--- src/rtl/lcd_sequencer.sv ---
// Character-LCD front end: runs the HD44780 init sequence, then turns a valid/ready
// character stream into data writes plus the cursor-address commands for wrap/newline/clear.
module lcd_sequencer #(
    parameter int unsigned COLS       = 16,
    parameter logic [6:0]  LINE1_ADDR = 7'h40
) (
    input  logic       CLK,
    input  logic       RST,
    input  logic       CHAR_VALID,
    input  logic [7:0] CHAR_DATA,
    output logic       CHAR_READY,
    output logic       LCD_WRITE,
    output logic [8:0] LCD_WRDATA,
    input  logic       LCD_STATUS,
    output logic       INIT_DONE,
    output logic [4:0] CURSOR_COL,
    output logic       CURSOR_LINE
);

    typedef enum logic [1:0] {
        S_ISSUE,
        S_WAIT_HI,
        S_WAIT_LO,
        S_IDLE
    } state_t;

    state_t     state_q, state_d;
    logic [2:0] idx_q, idx_d;
    logic [8:0] seq0_q, seq0_d;
    logic [8:0] seq1_q, seq1_d;
    logic       two_q, two_d;
    logic [4:0] ncol_q, ncol_d;
    logic       nline_q, nline_d;
    logic       ready_q, ready_d;
    logic       write_q, write_d;
    logic [8:0] wrdata_q, wrdata_d;
    logic       done_q, done_d;
    logic [4:0] col_q, col_d;
    logic       line_q, line_d;

    logic [8:0] cur_word;
    logic       is_last;

    function automatic logic [8:0] init_rom(input logic [2:0] i);
        case (i)
            3'd0:    return 9'h038;
            3'd1:    return 9'h00C;
            3'd2:    return 9'h001;
            3'd3:    return 9'h006;
            default: return 9'h080;
        endcase
    endfunction

    function automatic logic [8:0] line_cmd(input logic ln);
        return ln ? {2'b01, LINE1_ADDR} : 9'h080;
    endfunction

    // During init the word comes from the fixed table; afterwards from the captured sequence.
    always_comb begin
        cur_word = done_q ? (idx_q[0] ? seq1_q : seq0_q) : init_rom(idx_q);
        is_last  = done_q ? (idx_q[0] == two_q) : (idx_q == 3'd4);
    end

    always_comb begin
        state_d  = state_q;
        idx_d    = idx_q;
        seq0_d   = seq0_q;
        seq1_d   = seq1_q;
        two_d    = two_q;
        ncol_d   = ncol_q;
        nline_d  = nline_q;
        write_d  = 1'b0;
        wrdata_d = wrdata_q;
        done_d   = done_q;
        col_d    = col_q;
        line_d   = line_q;

        case (state_q)
            S_ISSUE: begin
                if (!LCD_STATUS) begin
                    write_d  = 1'b1;
                    wrdata_d = cur_word;
                    if (done_q && is_last) begin
                        col_d  = ncol_q;
                        line_d = nline_q;
                    end
                    state_d = S_WAIT_HI;
                end
            end
            S_WAIT_HI: begin
                if (LCD_STATUS) state_d = S_WAIT_LO;
            end
            S_WAIT_LO: begin
                if (!LCD_STATUS) begin
                    if (is_last) begin
                        done_d  = 1'b1;
                        state_d = S_IDLE;
                    end else begin
                        idx_d   = idx_q + 3'd1;
                        state_d = S_ISSUE;
                    end
                end
            end
            S_IDLE: begin
                if (CHAR_VALID && ready_q) begin
                    idx_d   = '0;
                    state_d = S_ISSUE;
                    seq1_d  = '0;
                    two_d   = 1'b0;
                    case (CHAR_DATA)
                        8'h0C: begin
                            seq0_d  = 9'h001;
                            seq1_d  = 9'h080;
                            two_d   = 1'b1;
                            ncol_d  = '0;
                            nline_d = 1'b0;
                        end
                        8'h0A: begin
                            seq0_d  = line_cmd(~line_q);
                            ncol_d  = '0;
                            nline_d = ~line_q;
                        end
                        8'h0D: begin
                            seq0_d  = line_cmd(line_q);
                            ncol_d  = '0;
                            nline_d = line_q;
                        end
                        default: begin
                            seq0_d = {1'b1, CHAR_DATA};
                            if (col_q == 5'(COLS - 1)) begin
                                seq1_d  = line_cmd(~line_q);
                                two_d   = 1'b1;
                                ncol_d  = '0;
                                nline_d = ~line_q;
                            end else begin
                                ncol_d  = col_q + 5'd1;
                                nline_d = line_q;
                            end
                        end
                    endcase
                end
            end
            default: state_d = S_ISSUE;
        endcase

        ready_d = (state_d == S_IDLE) && done_d;
    end

    always_ff @(posedge CLK) begin
        if (RST) begin
            state_q  <= S_ISSUE;
            idx_q    <= '0;
            seq0_q   <= '0;
            seq1_q   <= '0;
            two_q    <= 1'b0;
            ncol_q   <= '0;
            nline_q  <= 1'b0;
            ready_q  <= 1'b0;
            write_q  <= 1'b0;
            wrdata_q <= '0;
            done_q   <= 1'b0;
            col_q    <= '0;
            line_q   <= 1'b0;
        end else begin
            state_q  <= state_d;
            idx_q    <= idx_d;
            seq0_q   <= seq0_d;
            seq1_q   <= seq1_d;
            two_q    <= two_d;
            ncol_q   <= ncol_d;
            nline_q  <= nline_d;
            ready_q  <= ready_d;
            write_q  <= write_d;
            wrdata_q <= wrdata_d;
            done_q   <= done_d;
            col_q    <= col_d;
            line_q   <= line_d;
        end
    end

    assign CHAR_READY  = ready_q;
    assign LCD_WRITE   = write_q;
    assign LCD_WRDATA  = wrdata_q;
    assign INIT_DONE   = done_q;
    assign CURSOR_COL  = col_q;
    assign CURSOR_LINE = line_q;

endmodule

--- config.mk ---
export PLATFORM = asap7
export DESIGN_NAME = lcd_sequencer
export DESIGN_NICKNAME = d
export VERILOG_FILES = /design/src/rtl/lcd_sequencer.sv
export SDC_FILE = /design/constraint.sdc
export NUM_CORES = 1
export LEC_CHECK = 0
export BUFFER_PORTS_ARGS = -buffer_cell BUFx2_ASAP7_75t_R
export CAP_MARGIN = 40
export CORE_UTILIZATION = 40
export CORNER = WC
export DETAILED_ROUTE_END_ITERATION = 10
export GPL_ROUTABILITY_DRIVEN = 1
export GPL_TIMING_DRIVEN = 1
export HOLD_SLACK_MARGIN = 2.0
export MAX_ROUTING_LAYER = M5
export REMOVE_ABC_BUFFERS = 1
export SLEW_MARGIN = 5
export SYNTH_ARGS = -nofsm -noshare
export SYNTH_HDL_FRONTEND = slang
export SYNTH_SLANG_ARGS = --single-unit
--- constraint.sdc ---
# times in ps, capacitances in fF
create_clock -name CLK -period 625 [get_ports CLK]
set_input_delay 156.25 -clock CLK [delete_from_list [all_inputs] [get_ports CLK]]
set_output_delay 156.25 -clock CLK [all_outputs]
set_load 1 [all_outputs]
==> summary.txt, run 1 <==
IO Port Bufs: 29
Critical Path Fanout Max: 14
DP HPWL: 398 µm
Final period utilization: 71.9%
Antenna cells: 0
CP Data Required Time: 684 ps
Tmin final: 449 ps
Final setup TNS: 0 ps
Resize count post-CTS: 0
Design Power: 0.000104 W
Pwr per Cell Area: 3140 nW/µm²
Hold Vio Cnt, Final: 0
FF-to-FF setup slack: 176 ps
WP data arrival: 508 ps
Share of cells above drive strength 1: 35.2%
Crit path capture type: register
Initial DRC Count: 49
Share of flip-flops with an asynchronous set or reset: 0%
Die area: 114 µm²
Initial Utilization: 41.8%
R2R depth: 5
Max VDD drop: 1.24 mV
Synthesized instance count: 251
RD Place Congestion: 0.533
Global-route wire length before repair: 872 µm
Count of cell types in the netlist: 26
Pin count of the biggest net entering global routing: 20
Synth area leader: DFFHQNx1
Wire length per cell: 1.63 µm
FMAX: 2230 MHz
Via count: 2,055
DP Area: 32.3 µm²
Drt drc: 0
Reg2reg start: idx_q[0]
Origin of the worst min-delay path: LCD_WRDATA[1]
Synth warn: 1
Leak: 433 nW
Mapped Area: 30.2 µm²
Die W: 10.7 µm
Top cell type's share of synthesized area: 38.6%
Fin Clk Skew: 8.17 ps
Vias in the first global route: 1,889
Grt ovf: 0
Post-route ant nets: 0
CP Class: reg2reg
Worst-path clk slew: 57 ps
Maxcap violations: 0
FP Rows: 31
R2R Path End: idx_q[2]
Via density: 6.30
Die Ht: 10.7 µm
CTS max path bufs: 2
Register area share after synthesis: 38.6%
Cts hold-fix bufs: 0
Hold_ws: 84.5 ps
Seq cells post-synth: 40
Synth cell count leaders: DFFHQNx1, INVx1, BUFx2, OA211x2, AO21x1
Root buffer cell: BUFx2
Post-Route WL: 531 µm
CTS H-tree lvls: 2
RSZ-0062 raised after global routing: false
Clock Latency Late Sink: 80 ps
Hold Path End: LCD_WRDATA[1]
CTS buffer count: 5
Post-layout net count: 275
Core Box Area: 72.3 µm²
Synth Flop Type: DFFHQNx1
Critical path startpoint category: register
TritonRoute pass-1 iters: 3
Worst slew pin tran: 232 ps
Mapped Avg Cell Area: 0.120 µm²
P&R area growth vs syn: 9.27%
Synth top area cells: DFFHQNx1, OA211x2, BUFx2
Hold crit path type: reg2reg
Hold Crit Depth: 1
I/O pin count: 30
Slew margin rel.: 27.6%
Status: finished, final reports clean
Final setup violating endpoints: 0
Post-CTS setup buffers: 0
Most common cell in the netlist: DFFHQNx1
Final Max Tran Viols: 0
All-Layer GR Usage: 7.89%
Final instance area: 33.0 µm²
CTS tree: done
CTS sink count: 40
where the power goes:
part	leakage, nW	switching [W]	total, W	internal [W]
sequential	103	0.000000763	0.0000615	0.0000606
combinational	320	0.00000509	0.00000932	0.00000391
clock	11.0	0.0000193	0.0000328	0.0000134
total	433	0.0000252	0.000104	0.0000779
placed cells by master (no fill, tap or decap), types with 7 or more instances in the layout:
cell      netlist  final
BUFx2          25     38
NOR2x1         12     12
AOI21x1         7      7
OR3x1          12     12
INVx1          36     36
OR2x2           7      7
AO21x1         15     15
DFFHQNx1       40     40
NAND2x1        13     13
AND2x2          9      9
OA21x2         13     13
OA211x2        19     19
AND3x1         12     12
AND4x1          7      7
critical path, stage by stage, from the launching register on:
cell and delay [ps]:
DFFHQNx1 153, NOR2x1 50, OA21x2 65, OR5x1 79
XNOR2x2 46, AND3x1 35
flip-flops by register name (all words and copies together), names as in the netlist, 2 cells and up:
signal and cells:
CURSOR_COL 5, LCD_WRDATA 9, state_q 2, seq0_q 9, idx_q 3, seq1_q 2, ncol_q 5
stage by stage:
step                utilization (%)  setup WS, ps  instances
finish                         45.6           176        326
global route                   45.6           163        326
CTS                            45.6           177        326
detailed placement             44.6           146        318
global placement               44.6           151        318
floorplan                         -           184        224
worst max-delay path by stage:
stage            startpoint       endpoint  cells after the start
3_3_place_gp            RST  CURSOR_COL[0]                      4
2_1_floorplan    CHAR_VALID      ncol_q[2]                      3
3_5_place_dp   CHAR_DATA[6]      seq0_q[6]                      6
5_1_grt            idx_q[0]       idx_q[2]                      5
6_report           idx_q[0]       idx_q[2]                      5
4_1_cts            idx_q[0]       idx_q[2]                      5
routing by layer:
layer | GRT usage (%) | vias up | routed length (µm)
M1 | - | 856 | -
M2 | 15.2 | 1093 | 252
M3 | 10.8 | 88 | 232
M4 | 1.66 | 18 | 30
M5 | 2.14 | 0 | 16
M6 | - | 0 | 0
M7 | - | - | 0
cell type report:
| type | count | area [µm²] |
|---|---|---|
| flip-flops and latches | 40 | 11.7 |
| fillers | 405 | 39.3 |
| clock inverters | 1 | 0.0729 |
| repair buffers | 32 | 2.33 |
| well taps | 62 | 1.81 |
| inverters | 37 | 1.63 |
| multi-input cells | 147 | 14.8 |
| clock buffers | 7 | 0.642 |
cell families (layout without fill, tap and decap cells):
| logic type | Yosys count | after routing | synth area share, % |
|---|---|---|---|
| AND/OR/NAND/NOR | 79 | 79 | 23.7 |
| buffers and inverters | 64 | 77 | 12.2 |
| AO/OA/AOI/OAI | 64 | 64 | 23.4 |
| XOR/XNOR | 4 | 4 | 2.12 |
| flip-flops | 40 | 40 | 38.6 |
Note: power is estimated with default switching activity, not from simulation.
==> run 2, diff against run 1 <==
Settings changed: ABC_AREA from default to 1.
Clock period 625 ps to 400 ps, I/O delays scaled along.
==> summary.txt, run 2 <==
Status: finished, final reports clean
I/O pin count: 30
RSZ-0062 raised after global routing: false
Most common cell in the netlist: DFFHQNx1
Via count: 1,955
CTS buffer count: 5
Post-layout net count: 297
Leak: 456 nW
Seq cells post-synth: 40
Final period utilization: 92.8%
CTS sink count: 40
CTS tree: done
Buf/Inv on CP: 2
Final setup TNS: 0 ps
CP max stage cell: DFFHQNx1
Total stage count of the critical path: 2
Synth top area cells: DFFHQNx1, AOI21x1, NAND2x1
Synthesized instance count: 249
Hold Vio Cnt, Final: 0
Share of flip-flops with an asynchronous set or reset: 0%
DP HPWL: 408 µm
Die W: 11.0 µm
Resize count post-CTS: 0
P&R area growth vs syn: 12.5%
Synth area leader: DFFHQNx1
Hold Crit Depth: 3
Top Family by Delay on Critical Path: flip-flops
RD Place Congestion: 0.572
Synth Flop Type: DFFHQNx1
R2R depth: 7
Final Core Density: 47.2%
FMAX: 2700 MHz
Worst-path cell chain: INVx1 -> BUFx2
Root buffer cell: BUFx2
Register area share after synthesis: 36.2%
CP Data Required Time: 300 ps
Global-route wire length before repair: 864 µm
Grt ovf: 0
Post-route ant nets: 0
Worst slew pin tran: 124 ps
Top cell type's share of synthesized area: 36.2%
Max VDD drop: 1.49 mV
Hold_ws: 54.6 ps
Slew margin rel.: 61.3%
Vias in the first global route: 1,961
CP Class: reg2out
Hold crit path type: in2reg
Post-route setup slack: 29.0 ps
CTS max path bufs: 2
FP Rows: 32
Synth warn: 1
Max incr delay on CP: 97 ps
Die Ht: 11.0 µm
Initial DRC Count: 69
Via density: 5.59
Crit path capture type: output port
Critical path startpoint category: register
Final setup violating endpoints: 0
Critical Path Fanout Max: 5
Pwr per Cell Area: 4600 nW/µm²
Die area: 121 µm²
CTS H-tree lvls: 2
Post-Route WL: 512 µm
TritonRoute pass-1 iters: 3
Final Max Tran Viols: 0
Share of cells above drive strength 1: 36.7%
Tmin final: 371 ps
IO Port Bufs: 29
Most common cell after layout, fill and taps aside: BUFx2
Mapped Avg Cell Area: 0.130 µm²
Core Box Area: 77.0 µm²
Drt drc: 0
Worst-path clk slew: 61 ps
Fin Clk Skew: 8.77 ps
Pin count of the biggest net entering global routing: 21
Placement Setup Slack: 21.9 ps
Maxcap violations: 0
Mapped Area: 32.3 µm²
Clock Latency Late Sink: 80 ps
Wire length per cell: 1.46 µm
Most frequent cells in the layout: BUFx2, DFFHQNx1, AOI21x1
Antenna cells: 0
Synth cell count leaders: DFFHQNx1, AOI21x1, INVx1, NAND2x1, OA21x2
WP data arrival: 271 ps
Count of cell types in the netlist: 30
All-Layer GR Usage: 7.10%
Initial Utilization: 41.9%
run 2: metrics by stage:
step                      total power (W)  cells  area, µm²
after floorplan                  0.000112    239       30.9
final                            0.000167    350       36.3
after global placement           0.000119    341       35.5
after global routing             0.000172    350       36.3
after CTS                        0.000168    349       36.2
after detailed placement         0.000119    341       35.5
run 2: layer usage:
metal / vias to the layer above / track usage (%) / wire length, µm
M1: 871 / - / -
M2: 1019 / 13.4 / 247
M3: 48 / 10.2 / 228
M4: 17 / 1.72 / 23
M5: 0 / 1.30 / 12
M6: 0 / - / 0
M7: - / - / 0
run 2: cell families (layout without fill, tap and decap cells):
family                 count (synthesis)  in the layout  share of synthesized area, %
AO/OA/AOI/OAI                         74             74                          26.3
XOR/XNOR                               5              5                          2.53
buffers and inverters                 47             84                          9.90
flip-flops                            40             40                          36.2
AND/OR/NAND/NOR                       83             83                          25.1
run 2: report_power, final:
part           switching (W)  internal [W]
logic              0.0000109    0.00000787
registers        0.000000955     0.0000948
clock network      0.0000309     0.0000210
run 2: timing repair:
item,4_1_cts,5_1_grt
hold buffers,0,0
setup buffers,0,1
endpoints found under the setup margin,0,1
run 2: worst register-to-register path: stages, from the launching register on:
cell,delay (ps)
DFFHQNx1,96
BUFx2,45
NAND2x2,26
NOR2x2,24
INVx4,30
NOR2x2,47
AOI21x1,31
OA21x2,36
run 2: final timing paths:
| path | from | end | slack (ps) |
|---|---|---|---|
| min reg2reg | LCD_WRDATA[1] | LCD_WRDATA[1] | 90 |
| max reg2reg | state_q[1] | CURSOR_LINE | 44 |
| min | CHAR_DATA[7] | seq0_q[7] | 55 |
| max | CURSOR_LINE | CURSOR_LINE | 29 |
run 2: final cells by class:
class                   instances  area [µm²]
flip-flops and latches         40        11.7
repair buffers                 39        2.86
clock buffers                   7       0.642
clock inverters                 1      0.0729
fillers                       431        40.7
well taps                      64        1.87
inverters                      37        1.79
multi-input cells             162        17.4
